<file path="config.mk">
export PLATFORM = ihp-sg13g2
export DESIGN_NAME = dm_abstractcmd_ctrl
export DESIGN_NICKNAME = d
export VERILOG_FILES = /design/src/rtl/dm_abstractcmd_ctrl.sv
export SDC_FILE = /design/constraint.sdc
export NUM_CORES = 1
export LEC_CHECK = 0
export ABC_AREA = 1
export BUFFER_PORTS_ARGS = -buffer_cell sg13g2_buf_2
export CAP_MARGIN = 20
export CORE_MARGIN = 18
export CORE_UTILIZATION = 35
export DETAILED_ROUTE_END_ITERATION = 8
export GPL_ROUTABILITY_DRIVEN = 0
export PLACE_DENSITY_LB_ADDON = 0.05
export REMOVE_ABC_BUFFERS = 1
export SETUP_SLACK_MARGIN = 0.05
export SLEW_MARGIN = 20
export SYNTH_ARGS = -nofsm -noshare
export SYNTH_HDL_FRONTEND = slang
export SYNTH_SLANG_ARGS = --single-unit
</file>
<file path="constraint.sdc">
create_clock -name clk_i -period 1.4 [get_ports clk_i]
set_clock_uncertainty 0.15 [all_clocks]
set_input_delay 0 -clock clk_i [delete_from_list [all_inputs] [get_ports clk_i]]
set_output_delay 0 -clock clk_i [all_outputs]
set_load 0.03 [all_outputs]
</file>
<file path="src/rtl/dm_abstractcmd_ctrl.sv">
// Abstract-command sequencer: latches the command, runs the go/going/done handshake with the
// halted hart, and maintains abstractcs.busy and the sticky cmderr field.
module dm_abstractcmd_ctrl #(
    parameter int unsigned CMDERR_W = 3
) (
    input  logic                clk_i,
    input  logic                rst_i,
    input  logic                dmactive_i,
    input  logic                cmd_wr_i,
    input  logic [31:0]         cmd_wdata_i,
    input  logic                autoexec_i,
    input  logic                data_access_i,
    input  logic [CMDERR_W-1:0] cmderr_clr_i,
    input  logic                unsupported_command_i,
    input  logic                hart_halted_i,
    input  logic                hart_going_i,
    input  logic                hart_done_i,
    input  logic                hart_exception_i,
    output logic [31:0]         cmd_o,
    output logic                go_o,
    output logic                busy_o,
    output logic [CMDERR_W-1:0] cmderr_o
);

    typedef enum logic [1:0] {StIdle, StCheck, StGo, StExec} state_e;

    localparam logic [CMDERR_W-1:0] ErrNone       = CMDERR_W'(0);
    localparam logic [CMDERR_W-1:0] ErrBusy       = CMDERR_W'(1);
    localparam logic [CMDERR_W-1:0] ErrNotSup     = CMDERR_W'(2);
    localparam logic [CMDERR_W-1:0] ErrException  = CMDERR_W'(3);
    localparam logic [CMDERR_W-1:0] ErrHaltResume = CMDERR_W'(4);

    state_e                state_q, state_d;
    logic [31:0]           cmd_q, cmd_d;
    logic                  go_q, go_d;
    logic [CMDERR_W-1:0]   cmderr_q, cmderr_d;
    logic [CMDERR_W-1:0]   fsm_err;
    logic [CMDERR_W-1:0]   err_evt;
    logic                  busy_viol;
    logic                  start_ok;

    assign start_ok  = (cmderr_q == ErrNone);
    assign busy_viol = (state_q != StIdle) & (cmd_wr_i | autoexec_i | data_access_i);

    // State register
    always_ff @(posedge clk_i or posedge rst_i) begin
        if (rst_i) begin
            state_q <= StIdle;
        end else begin
            state_q <= state_d;
        end
    end

    // Next-state logic; fsm_err carries the error raised by the transition taken
    always_comb begin
        state_d = state_q;
        fsm_err = ErrNone;
        unique case (state_q)
            StIdle: begin
                if ((cmd_wr_i || autoexec_i) && start_ok) begin
                    state_d = StCheck;
                end
            end
            StCheck: begin
                if (unsupported_command_i) begin
                    fsm_err = ErrNotSup;
                    state_d = StIdle;
                end else if (!hart_halted_i) begin
                    fsm_err = ErrHaltResume;
                    state_d = StIdle;
                end else begin
                    state_d = StGo;
                end
            end
            StGo: begin
                if (!hart_halted_i) begin
                    fsm_err = ErrHaltResume;
                    state_d = StIdle;
                end else if (hart_going_i) begin
                    state_d = StExec;
                end
            end
            StExec: begin
                if (hart_exception_i) begin
                    fsm_err = ErrException;
                    state_d = StIdle;
                end else if (!hart_halted_i) begin
                    fsm_err = ErrHaltResume;
                    state_d = StIdle;
                end else if (hart_done_i) begin
                    state_d = StIdle;
                end
            end
            default: state_d = StIdle;
        endcase
        if (!dmactive_i) begin
            state_d = StIdle;
            fsm_err = ErrNone;
        end
    end

    // Output / datapath next values
    always_comb begin
        cmd_d    = cmd_q;
        cmderr_d = cmderr_q;
        err_evt  = ErrNone;
        if (state_q == StIdle && cmd_wr_i && start_ok) begin
            cmd_d = cmd_wdata_i;
        end
        if (fsm_err != ErrNone) begin
            err_evt = fsm_err;
        end else if (busy_viol) begin
            err_evt = ErrBusy;
        end
        // Any error event masks the W1C clear; only the first error code is kept
        if (err_evt != ErrNone) begin
            cmderr_d = start_ok ? err_evt : cmderr_q;
        end else begin
            cmderr_d = cmderr_q & ~cmderr_clr_i;
        end
        go_d = (state_d == StGo);
        if (!dmactive_i) begin
            cmd_d    = '0;
            cmderr_d = ErrNone;
            go_d     = 1'b0;
        end
    end

    always_ff @(posedge clk_i or posedge rst_i) begin
        if (rst_i) begin
            cmd_q    <= '0;
            go_q     <= 1'b0;
            cmderr_q <= ErrNone;
        end else begin
            cmd_q    <= cmd_d;
            go_q     <= go_d;
            cmderr_q <= cmderr_d;
        end
    end

    assign cmd_o    = cmd_q;
    assign go_o     = go_q;
    assign busy_o   = (state_q != StIdle);
    assign cmderr_o = cmderr_q;

endmodule

</file>
Word level (Yosys, flattened, before mapping)
Index checks and enable logic that the tools add are counted.

Eq/ne operators: 6. Muxes and demuxes: 23. Bitwise logic cells: 5. Reduce and logical (&&, ||, !) cells: 9.

Operators by type and width (count): 32-bit two-way mux (2); 3-bit two-way mux (8); 2-bit two-way mux (9); 3-bit one-hot mux with 3 select lines (1); 2-bit one-hot mux with 4 select lines (1); 2-bit == test (second input constant) (3); 3-bit nonzero test (2); 3-bit AND (1); 1-bit logical AND (3); 3-bit zero test (1); 3-bit inequality test (second input constant) (1); 3-bit NOT (1); 2-bit by 1-bit == test with 1-bit output (second input constant) (1); 2-bit zero test (1); 1-bit two-way mux (2); 2-bit by 1-bit inequality test with 1-bit output (second input constant) (1); 1-bit bitwise OR (2); 2-bit nonzero test (1); 1-bit AND (1); 1-bit logical OR (1).

Word-level logic and storage cells: 47. Flip-flop bits (word level): 38.

Longest topological paths before layout
Gate-level depths: netlist of run 1.

Word-level depth: 9. Mapped depth: 9. Mapped depth without buffers: 9.

Worst setup path after synthesis of run 1
OpenSTA, ideal clock, no wires.

Kind: register to register. Start point: reg cmderr_q[2], in the netlist cmderr_o[2]. End point: reg cmd_q[16], in the netlist cmd_o[16]. Stages on the path, launching flop included: 10. Data arrival time: 0.894 ns. Library setup time: 0.127 ns. Path buffers: 2. Slack: 0.229 ns. Period minus slack after synthesis: 1.171 ns. Data required time: 1.123 ns. Cell sequence: dfrbpq_1 nor3_2 inv_2 nor2_2 nand2_2 nand2_2 buf_8 buf_8 nand3_1 o21ai_1.

Word-level cells in the longest chain between the ends: 3.

Ends and longest elaborated chain: from (decl) (RTL line 36) `logic [CMDERR_W-1:0] cmderr_q, cmderr_d;`; from (signal assigned) (RTL line 133) `cmderr_q <= ErrNone;`; from (signal assigned) (RTL line 137) `cmderr_q <= cmderr_d;`; 3-bit zero test (RTL line 42) `assign start_ok = (cmderr_q == ErrNone);`; 1-bit logical AND (RTL line 107) `if (state_q == StIdle && cmd_wr_i && start_ok) begin`; 2-bit by 1-bit inequality test with 1-bit output (no line); to (signal assigned) (RTL line 135) `cmd_q <= cmd_d;`; to (decl) (RTL line 34) `logic [31:0] cmd_q, cmd_d;`.

Every way passes these cells. A chain may end at the register's enable or synchronous reset.

Final worst setup path of run 1
Start point: reg state_q[0]. End point: reg state_q[0].

Word-level cells in the longest chain between the ends: 5. Elaborated cells on any way between the ends: 12. Classes of those cells: eq/ne (3); mux (8); reduce/logical (1).

Ends and longest elaborated chain: from (decl) (RTL line 33) `state_e state_q, state_d;`; from (signal assigned) (RTL line 48) `state_q <= StIdle;`; from (signal assigned) (RTL line 50) `state_q <= state_d;`; 2-bit two-way mux (RTL line 90) `end else if (hart_done_i) begin`; 2-bit two-way mux (RTL line 87) `end else if (!hart_halted_i) begin`; 2-bit two-way mux (RTL line 84) `if (hart_exception_i) begin`; 2-bit one-hot mux with 4 select lines * (RTL line 58) `unique case (state_q)`; 2-bit two-way mux * (RTL line 96) `if (!dmactive_i) begin`; named net state_d[0] (RTL line 33).

The timed path passes the listed nets; every way through them passes the cells marked *.

==> qor.csv, run 1 <==
stage;metric;value;unit
drt;dr_wl_metal3;3.33;mm
timing;worst_slack;0.132;ns
yosys;synth_comb_area_leader;simple AND/OR/NAND/NOR gates;
cells_and_area;layout-drive-gt1-share;29.9;%
clock_tree;max-clock-path-buffers;2;
clock_tree;cts.sinks;38;
timing;fin_hold_ws;-0.0141;ns
hold_path;hp-class;input pin to flip-flop;
clock_tree;cts_tree;done;
yosys;synth-simple-area-share;21.9;%
yosys;syn_avg_cell_area;15.6;um2
grt;grt_pass1_wl;12.4;mm
power_and_ir_drop;sw_frac_of_total;21.7;%
timing;drv_slew;0;
floorplan;io_pins;83;
drt;remaining_drc_errors;0;
timing;final-hold-violation-count;2;
yosys;netlist_area;3270;um2
yosys;synth_cells;209;
drt;routed.top_layer;Metal4;
critical_path;required;1.36;ns
drt;dr_wl_metal4;48;um
timing;period_share;90.5;%
yosys;muxShareOfSynthArea;0;%
floorplan;die_area;17600;um2
grt;antenna_found_initial;0;
clock_tree;clk_transition_reported_paths;0.04;ns
floorplan;dieWidth;133;um
clock_tree;htree_levels;3;
critical_path;cp-end-kind;flip-flop;
timing;max-slew-margin-rel;91.4;%
drt;drt-total-wl;8.13;mm
timing;max_freq;789;MHz
power_and_ir_drop;pwr-share-seq;61.0;%
yosys;yosysWarnings;1;
grt;grt_pass1_vias;1910;
clock_tree;clk_latency;0.22;ns
placed_design;post-place-ws;0.109;ns
power_and_ir_drop;p_sw;586;uW
power_and_ir_drop;total_power;2700;uW
placed_design;port_buffers;82;
power_and_ir_drop;max-vdd-ir-drop;0.00353;V
floorplan;num_tap_cells;0;
clock_tree;cts_buffers;9;
cells_and_area;final_core_util;55.8;%
drt;viasPerCell;5.00;
drt;wl_metal2;4.75;mm
timing;fin_crit;1.27;ns
placed_design;hpwl;6.03;mm
cells_and_area;nets;417;
critical_path;worst-path-max-fanout;4;
power_and_ir_drop;p_comb_share;21.5;%
outcome;violations;hold timing;
power_and_ir_drop;clkPwrFrac;17.5;%
drt;drt-initial-drc-count;99;
timing;worstMarginPinSlew;0.215;ns
yosys;ys_seq_elements;38;
outcome;status;finished with violations;
drt;first_pass_iters;4;
hold_path;min_path_cells;4;
timing;drv_fanout;0;
critical_path;path_class;flip-flop to flip-flop;
grt;grt_usage;6.46;%
floorplan;coreArea;9070;um2
critical_path;reg2reg_depth;6;
power_and_ir_drop;p_int;2110;uW
yosys;synth_compound_area_share;10.4;%
timing;setup_viol;0;
cells_and_area;diodes;0;
floorplan;initial_utilization;36.0;%
yosys;synth_seq_area_share;57.0;%
run;drv.max_cap_violation_count;0;
power_and_ir_drop;power_per_cell_area;533;nW/um2
timing;rsz0062_at_grt;false;
grt;overflow;0;
power_and_ir_drop;p_leak;0.285;uW
yosys;synth.distinct_cells;21;
grt;grt_max_degree;9;
critical_path;startpoint_type;flip-flop;
clock_tree;root_buffer;buf_4;
cells_and_area;synthToLayoutAreaGrowth;54.9;%
critical_path;cp.arrival;1.22;ns
drt;vias;1854;
drt;wl_per_cell;21.9;um
yosys;synth_xor_area_share;0;%
floorplan;die_h;133;um
drt;ant_nets;0;
cells_and_area;n_fill_cell;524;
floorplan;rows;25;
==> stage by stage <==
| step | TNS (ns) | cells | area (um2) |
|---|---|---|---|
| finish | 0 | 371 | 5060 |
| global route | 0 | 371 | 5060 |
| CTS | 0 | 362 | 4990 |
| detailed placement | 0 | 309 | 4160 |
| global placement | 0 | 309 | 4160 |
| floorplan | -0.229 | 199 | 3140 |
==> sequential cells by signal, indices dropped and copies added (netlist names) <==
| register | flops |
|---|---|
| cmd_o | 32 |
| state_q | 2 |
| go_o | 1 |
| cmderr_o | 3 |
==> placed cells by master, fill, tap and decap left out <==
cell           count
buf_4             11
nand4_1            5
nand2_1           28
buf_8              3
nand3_1           32
buf_1             27
o21ai_1           33
a221oi_1           1
inv_2              2
nor2_2             1
nor3_1             2
buf_2             88
nor2_1             5
dlygate4sd3_1     41
a21oi_1            3
nand2_2            3
dfrbpq_1          37
nand2b_1           3
inv_1             41
and2_1             1
nor3_2             2
dfrbpq_2           1
nor2b_1            1
==> per-layer routing <==
metal / GRT usage [%] / up-vias
Metal2: 16.7 / 810
Metal1: - / 1030
Metal3: 9.99 / 14
Metal5: 0 / -
Metal4: 0 / 0
==> critical path, cell delays in order, from the launching register on <==
cell and delay (ns):
dfrbpq_1 0.23, inv_2 0.06, nor3_1 0.12, nand2_1 0.07, nand3_1 0.04, dlygate4sd3_1 0.39
and2_1 0.09
==> synth_stat cells (all sizes together) <==
cell type,instances,area (um2)
nand4,5,54.4
nand2,31,236
and2,1,9.07
inv,41,225
a21oi,3,27.2
a221oi,1,14.5
dfrbpq,38,1860
nand2b,3,27.2
buf,10,123
nor2b,1,9.07
nor3,4,43.5
nand3,32,290
o21ai,33,299
nor2,6,47.2
==> final cells by class <==
cell class | count | area (um2) | share of cell area (%)
Sequential cell | 38 | 1860 | 36.8
Timing Repair Buffer | 161 | 1760 | 34.9
Multi-Input combinational cell | 120 | 1070 | 21.0
Inverter | 41 | 227 | 4.48
Clock buffer | 9 | 131 | 2.58
Clock inverter | 2 | 10.9 | 0.215
==> final timing paths <==
path,slack [ns],endpoint,startpoint
worst max-delay path,0.13,state_q[0]$_DFF_PP0_,state_q[0]$_DFF_PP0_
worst min-delay path,-0.01,state_q[1]$_DFF_PP0_,hart_done_i
worst max register to register,0.13,state_q[0]$_DFF_PP0_,state_q[0]$_DFF_PP0_
worst min register to register,0.15,cmd_o[1]$_DFFE_PP0P_,cmd_o[1]$_DFFE_PP0P_
max in group asynchronous,0.75,cmd_o[1]$_DFFE_PP0P_,rst_i
min in group asynchronous,0.01,cmderr_o[2]$_DFFE_PP0P_,rst_i
==> cell families (layout without fill, tap and decap cells) <==
group                  after synthesis  in the layout
DFF                                 38             38
buffers and inverters               51            213
and+or+nand+nor                     83             83
AOI/OAI and AO/OA                   37             37
==> power by group through the flow <==
| stage | logic [uW] | clock network, uW | registers (uW) |
|---|---|---|---|
| 3_5_place_dp | 484 | 0 | 1660 |
| 2_1_floorplan | 152 | 0 | 1760 |
| 5_1_grt | 635 | 538 | 1650 |
| 4_1_cts | 564 | 492 | 1650 |
| 3_3_place_gp | 485 | 0 | 1660 |
| 6_report | 581 | 473 | 1650 |
==> timing repair <==
action / in CTS / in global routing
endpoints found under the hold margin: 38 / 0
endpoints found under the setup margin: 0 / 28
resized for setup: 0 / 3
hold buffers: 42 / 0
setup buffers: 0 / 10
No activity file was read; power rests on OpenSTA's default activity.
==> run 2: changes to the inputs <==
--- a/config.mk
+++ b/config.mk
@@ -8,8 +8,10 @@
 export ABC_AREA = 1
 export BUFFER_PORTS_ARGS = -buffer_cell sg13g2_buf_2
 export CAP_MARGIN = 20
+export CELL_PAD_IN_SITES_DETAIL_PLACEMENT = 0
+export CELL_PAD_IN_SITES_GLOBAL_PLACEMENT = 2
 export CORE_MARGIN = 18
-export CORE_UTILIZATION = 35
+export CORE_UTILIZATION = 27
 export DETAILED_ROUTE_END_ITERATION = 8
 export GPL_ROUTABILITY_DRIVEN = 0
 export PLACE_DENSITY_LB_ADDON = 0.05
==> constraint.sdc (replaced) <==
create_clock -name clk_i -period 1.1 [get_ports clk_i]
set_clock_uncertainty 0.15 [all_clocks]
set_input_delay 0 -clock clk_i [delete_from_list [all_inputs] [get_ports clk_i]]
set_output_delay 0 -clock clk_i [all_outputs]
set_load 0.03 [all_outputs]
==> run 2 against run 1 <==
Compared with the run above:
- the run ends with setup timing unresolved
- wire length is 10% higher
- critical path type unchanged
- largest cell class is now non-clock buffers
- critical path depth is 3 higher
- sequential share of layout area is 3.0 points lower
- register-to-register slack worse by 0.15 ns
- sequential power is 27% higher
- critical endpoint is now cmd_o[31]$_DFFE_PP0P_
- clock power is 31% higher
- die area is 21% higher
- non-clock buffer count is 19 higher
- largest power group unchanged
==> qor.csv, run 2 (synthesized netlist as in run 1, its figures left out) <==
stage;metric;value;unit;change
timing;max_freq;893;MHz;+13%
timing;final-hold-violation-count;0;;-2
cells_and_area;diodes;0;;unchanged
cells_and_area;layout_common_cells;buf_2, dlygate4sd3_1, inv_1, dfrbpq_1, o21ai_1;;
drt;drt-total-wl;8.95;mm;+10%
cells_and_area;layout-drive-gt1-share;35.4;%;+5.5 points
outcome;status;finished with violations;;
clock_tree;cts_tree;done;;
placed_design;port_buffers;82;;unchanged
drt;viasPerCell;4.90;;-2.0%
grt;grt_pass1_vias;2069;;+8.3%
cells_and_area;largest_reg_flops;32;;unchanged
critical_path;startpoint_type;flip-flop;;
clock_tree;cts_buffers;9;;unchanged
grt;grt_pass1_wl;13.5;mm;+8.8%
timing;period_share;102;%;+11 points
clock_tree;clk_transition_reported_paths;0.04;ns;about the same
cells_and_area;mostFrequentLayoutCell;buf_2;;
clock_tree;htree_levels;3;;unchanged
floorplan;rows;28;;+12%
power_and_ir_drop;max-vdd-ir-drop;0.00573;V;+63%
timing;worstMarginPinSlew;0.200;ns;-0.0155 ns
timing;rsz0062_at_grt;true;;
timing;worst_slack;-0.0199;ns;-0.152 ns
drt;vias;1910;;+3.0%
grt;overflow;0;;unchanged
critical_path;r2r_slack;-0.02;ns;-0.15 ns
timing;max-slew-margin-rel;92.0;%;+0.62 points
timing;setup_tns;-0.127;ns;-0.127 ns
timing;fin_crit;1.12;ns;-0.148 ns
cells_and_area;nets;436;;+4.6%
grt;grt_usage;5.79;%;-0.67 points
floorplan;dieWidth;146;um;+10%
placed_design;hpwl;6.79;mm;+13%
cells_and_area;final_core_util;47.6;%;-8.2 points
cells_and_area;n_fill_cell;727;;+39%
run;drv.max_cap_violation_count;0;;unchanged
drt;remaining_drc_errors;0;;unchanged
power_and_ir_drop;power_per_cell_area;652;nW/um2;+22%
outcome;violations;setup timing;;
clock_tree;cts.sinks;38;;unchanged
critical_path;worst-path-max-fanout;7;;+3
drt;ant_nets;0;;unchanged
timing;drv_slew;0;;unchanged
drt;drt-initial-drc-count;109;;+10%
floorplan;initial_utilization;28.2;%;-7.8 points
floorplan;coreArea;11600;um2;+28%
critical_path;path_class;flip-flop to flip-flop;;
grt;antenna_found_initial;0;;unchanged
hold_path;hp-class;input pin to flip-flop;;
floorplan;io_pins;83;;unchanged
cells_and_area;synthToLayoutAreaGrowth;68.8;%;
power_and_ir_drop;p_leak;0.418;uW;+47%
critical_path;required;1.04;ns;-0.32 ns
grt;grt_max_degree;9;;unchanged
clock_tree;max-clock-path-buffers;2;;unchanged
floorplan;die_area;21300;um2;+21%
timing;setup_viol;15;;+15
critical_path;reg2reg_from;cmderr_o[0]$_DFFE_PP0P_;;
drt;first_pass_iters;4;;unchanged
floorplan;num_tap_cells;0;;unchanged
critical_path;cp.arrival;1.06;ns;-0.16 ns
critical_path;startpoint;cmderr_o[0]$_DFFE_PP0P_;;
clock_tree;clk_latency;0.22;ns;about the same
clock_tree;root_buffer;buf_4;;
floorplan;die_h;146;um;+10%
drt;wl_per_cell;22.9;um;+4.8%
critical_path;cp-end-kind;flip-flop;;
timing;drv_fanout;0;;unchanged
hold_path;min_from;dmactive_i;;
==> run 2: critical path: stages, from the launching register on <==
cell      delay [ns]
dfrbpq_2        0.19
nor3_2          0.10
inv_2           0.05
nor2_2          0.06
nand2_2         0.06
nand2_2         0.08
buf_8           0.10
buf_16          0.07
nand3_1         0.06
o21ai_1         0.06
==> run 2: stage by stage <==
step	hold WS (ns)	cells	area (um2)	setup slack [ns]	power (uW)
2_1_floorplan	-0.0587	199	3140	-0.357	2430
3_5_place_dp	0.0221	324	4420	-0.0298	2830
4_1_cts	0.0100	390	5440	-0.0227	3600
6_report	0.0122	390	5520	-0.0199	3600
3_3_place_gp	0.0214	324	4420	0.000363	2830
5_1_grt	0.0320	390	5520	-0.107	3770
==> run 2: power by group <==
group	internal (uW)	switching (uW)	total (uW)
clock	305	313	619
combinational	440	440	880
sequential	2050	48.2	2100
==> run 2: per-layer routing <==
layer   vias to the layer above  global-route usage [%]  routed length, um
Metal1                     1065                       -                  -
Metal2                      828                    14.9               5030
Metal3                       17                    8.97               3820
Metal4                        0                       0                 99
Metal5                        -                       0                  0
==> run 2: path summary, 6_finish.rpt <==
path	end	cells past startpoint
max reg2reg	cmd_o[31]$_DFFE_PP0P_	9
min in group asynchronous	cmd_o[14]$_DFFE_PP0P_	3
max	cmd_o[31]$_DFFE_PP0P_	9
min reg2reg	cmd_o[28]$_DFFE_PP0P_	2
min	state_q[1]$_DFF_PP0_	4
max in group asynchronous	cmd_o[22]$_DFFE_PP0P_	4
==> run 2: cell type report <==
class	count	area, um2	share of cell area, %
clock buffer	9	131	2.37
clock inverter	2	10.9	0.197
inverter	41	245	4.44
multi-input combinational	120	1100	20.0
sequential	38	1870	33.8
timing repair buffer	180	2160	39.1
==> run 2: timing repair <==
item,in CTS,in global routing
setup endpoints to repair,34,37
hold endpoints to repair,41,0
pin swaps,6,4
hold buffers,43,0
resized for setup,17,15
cloned,0,0
setup buffers,13,3
==> run 3: changes to the inputs <==
==> constraint.sdc (replaced) <==
create_clock -name clk_i -period 1.1 [get_ports clk_i]
set_clock_uncertainty 0.15 [all_clocks]
set_input_delay 0.11 -clock clk_i [delete_from_list [all_inputs] [get_ports clk_i]]
set_output_delay 0.11 -clock clk_i [all_outputs]
set_load 0.03 [all_outputs]
==> run 3 against run 2 <==
Compared with the run above:
- the flow still finishes with violations (setup timing)
- combinational power decreased by 2%
- global-route usage about the same
- sequential power is essentially flat
- fmax decreased by 1.5%
- sequential share of layout area grew 0.56 points
- largest power group unchanged
==> qor.csv, run 3 (synthesized netlist as in run 1, its figures left out) <==
stage;metric;value;unit;change
cells_and_area;largest_reg_flops;32;;unchanged
grt;grt_pass1_wl;13.5;mm;+0.16%
critical_path;cp.arrival;1.09;ns;+0.03 ns
clock_tree;clk_transition_reported_paths;0.04;ns;about the same
clock_tree;htree_levels;3;;unchanged
floorplan;num_tap_cells;0;;unchanged
cells_and_area;layout-drive-gt1-share;35.0;%;-0.41 points
cells_and_area;synthToLayoutAreaGrowth;66.2;%;
drt;drt-total-wl;8.89;mm;-0.69%
drt;remaining_drc_errors;0;;unchanged
power_and_ir_drop;power_per_cell_area;662;nW/um2;+1.5%
cells_and_area;layout_common_cells;buf_2, inv_1, buf_1, dfrbpq_1;;
floorplan;die_h;146;um;unchanged
placed_design;port_buffers;82;;unchanged
grt;grt_usage;5.74;%;-0.047 points
clock_tree;cts_buffers;9;;unchanged
grt;grt_pass1_vias;2102;;+1.6%
cells_and_area;mostFrequentLayoutCell;buf_2;;
timing;worstMarginPinSlew;0.244;ns;+0.0447 ns
timing;fin_hold_ws;0.0347;ns;+0.0225 ns
timing;rsz0062_at_grt;true;;
outcome;status;finished with violations;;
grt;overflow;0;;unchanged
clock_tree;max-clock-path-buffers;2;;unchanged
power_and_ir_drop;total_power;3590;uW;about the same
timing;setup_tns;-0.200;ns;-0.0735 ns
floorplan;io_pins;83;;unchanged
drt;ant_nets;0;;unchanged
critical_path;path_class;flip-flop to flip-flop;;
clock_tree;cts.sinks;38;;unchanged
timing;period_share;103;%;+1.6 points
timing;max-slew-margin-rel;90.3;%;-1.8 points
cells_and_area;n_fill_cell;731;;+0.55%
drt;drt-initial-drc-count;80;;-27%
run;drv.max_cap_violation_count;0;;unchanged
grt;antenna_found_initial;0;;unchanged
power_and_ir_drop;max-vdd-ir-drop;0.00481;V;-16%
drt;first_pass_iters;4;;unchanged
timing;drv_slew;0;;unchanged
placed_design;hpwl;6.77;mm;-0.30%
timing;fin_crit;1.14;ns;+0.0173 ns
cells_and_area;nets;432;;-0.92%
timing;drv_fanout;0;;unchanged
drt;viasPerCell;5.03;;+2.7%
critical_path;required;1.05;ns;about the same
floorplan;initial_utilization;28.2;%;unchanged
drt;wl_per_cell;23.0;um;+0.34%
critical_path;worst-path-max-fanout;5;;-2
floorplan;coreArea;11600;um2;unchanged
cells_and_area;diodes;0;;unchanged
clock_tree;root_buffer;buf_4;;
critical_path;startpoint_type;flip-flop;;
outcome;violations;setup timing;;
timing;final-hold-violation-count;0;;unchanged
critical_path;cp-end-kind;flip-flop;;
timing;max_freq;879;MHz;-1.5%
drt;vias;1941;;+1.6%
clock_tree;cts_tree;done;;
timing;setup_viol;16;;+1
floorplan;rows;28;;unchanged
grt;grt_max_degree;9;;unchanged
floorplan;dieWidth;146;um;unchanged
hold_path;hp-class;input pin to flip-flop;;
power_and_ir_drop;p_leak;0.421;uW;+0.65%
clock_tree;clk_latency;0.23;ns;about the same
floorplan;die_area;21300;um2;unchanged
timing;worst_slack;-0.0371;ns;-0.0173 ns
[run 3: cell type report]
type / count / area [um2] / area share, %
Inverter: 41 / 227 / 4.18
Sequential cell: 38 / 1870 / 34.4
Multi-Input combinational cell: 120 / 1090 / 20.1
Timing Repair Buffer: 176 / 2100 / 38.7
Clock buffer: 9 / 131 / 2.41
Clock inverter: 2 / 10.9 / 0.200
[run 3: per-layer routing]
layer	global-route usage [%]	vias to the layer above	wire, um
Metal1	-	1057	-
Metal2	15.1	862	4960
Metal3	8.70	22	3820
Metal4	0	0	112
Metal5	0	-	0
[run 3: path summary, 6_finish.rpt]
kind	startpoint	end	slack [ns]	cells past startpoint
min	hart_halted_i	state_q[1]$_DFF_PP0_	0.03	3
max reg2reg	cmderr_o[2]$_DFFE_PP0P_	cmd_o[4]$_DFFE_PP0P_	-0.04	9
max in group asynchronous	rst_i	cmd_o[13]$_DFFE_PP0P_	0.43	3
max	cmderr_o[2]$_DFFE_PP0P_	cmd_o[4]$_DFFE_PP0P_	-0.04	9
min in group asynchronous	rst_i	go_o$_DFF_PP0_	0.08	2
min reg2reg	cmd_o[27]$_DFFE_PP0P_	cmd_o[27]$_DFFE_PP0P_	0.14	2
[run 3: report_power, final]
| group | total [uW] | switching [uW] | internal (uW) |
|---|---|---|---|
| logic | 863 | 434 | 428 |
| clock network | 636 | 331 | 305 |
| registers | 2090 | 45.5 | 2050 |
| total | 3590 | 810 | 2780 |
[run 3: repair_timing]
action / 4_1_cts / 5_1_grt
pin swaps: 3 / 6
gates cloned: 0 / 0
setup buffers: 5 / 11
resized for setup: 18 / 11
endpoints found under the hold margin: 33 / 0
setup endpoints to repair: 34 / 38
hold buffers: 33 / 0
[run 3: per-stage QoR]
stage	cells	util (%)	instance area (um2)	worst slack, ns
6_report	386	46.9	5430	-0.0371
5_1_grt	386	46.9	5430	-0.131
4_1_cts	378	45.6	5280	-0.0285
3_5_place_dp	329	38.6	4470	-0.0695
3_3_place_gp	327	38.5	4460	-0.0334
2_1_floorplan	199	-	3140	-0.357
[run 3: worst max-delay path, stage by stage (launching register included)]
cell	delay, ns
dfrbpq_2	0.19
nor3_2	0.11
inv_2	0.05
nor2_2	0.06
nand2_2	0.06
nand2_2	0.07
buf_8	0.10
buf_1	0.08
nand3_1	0.09
o21ai_1	0.05
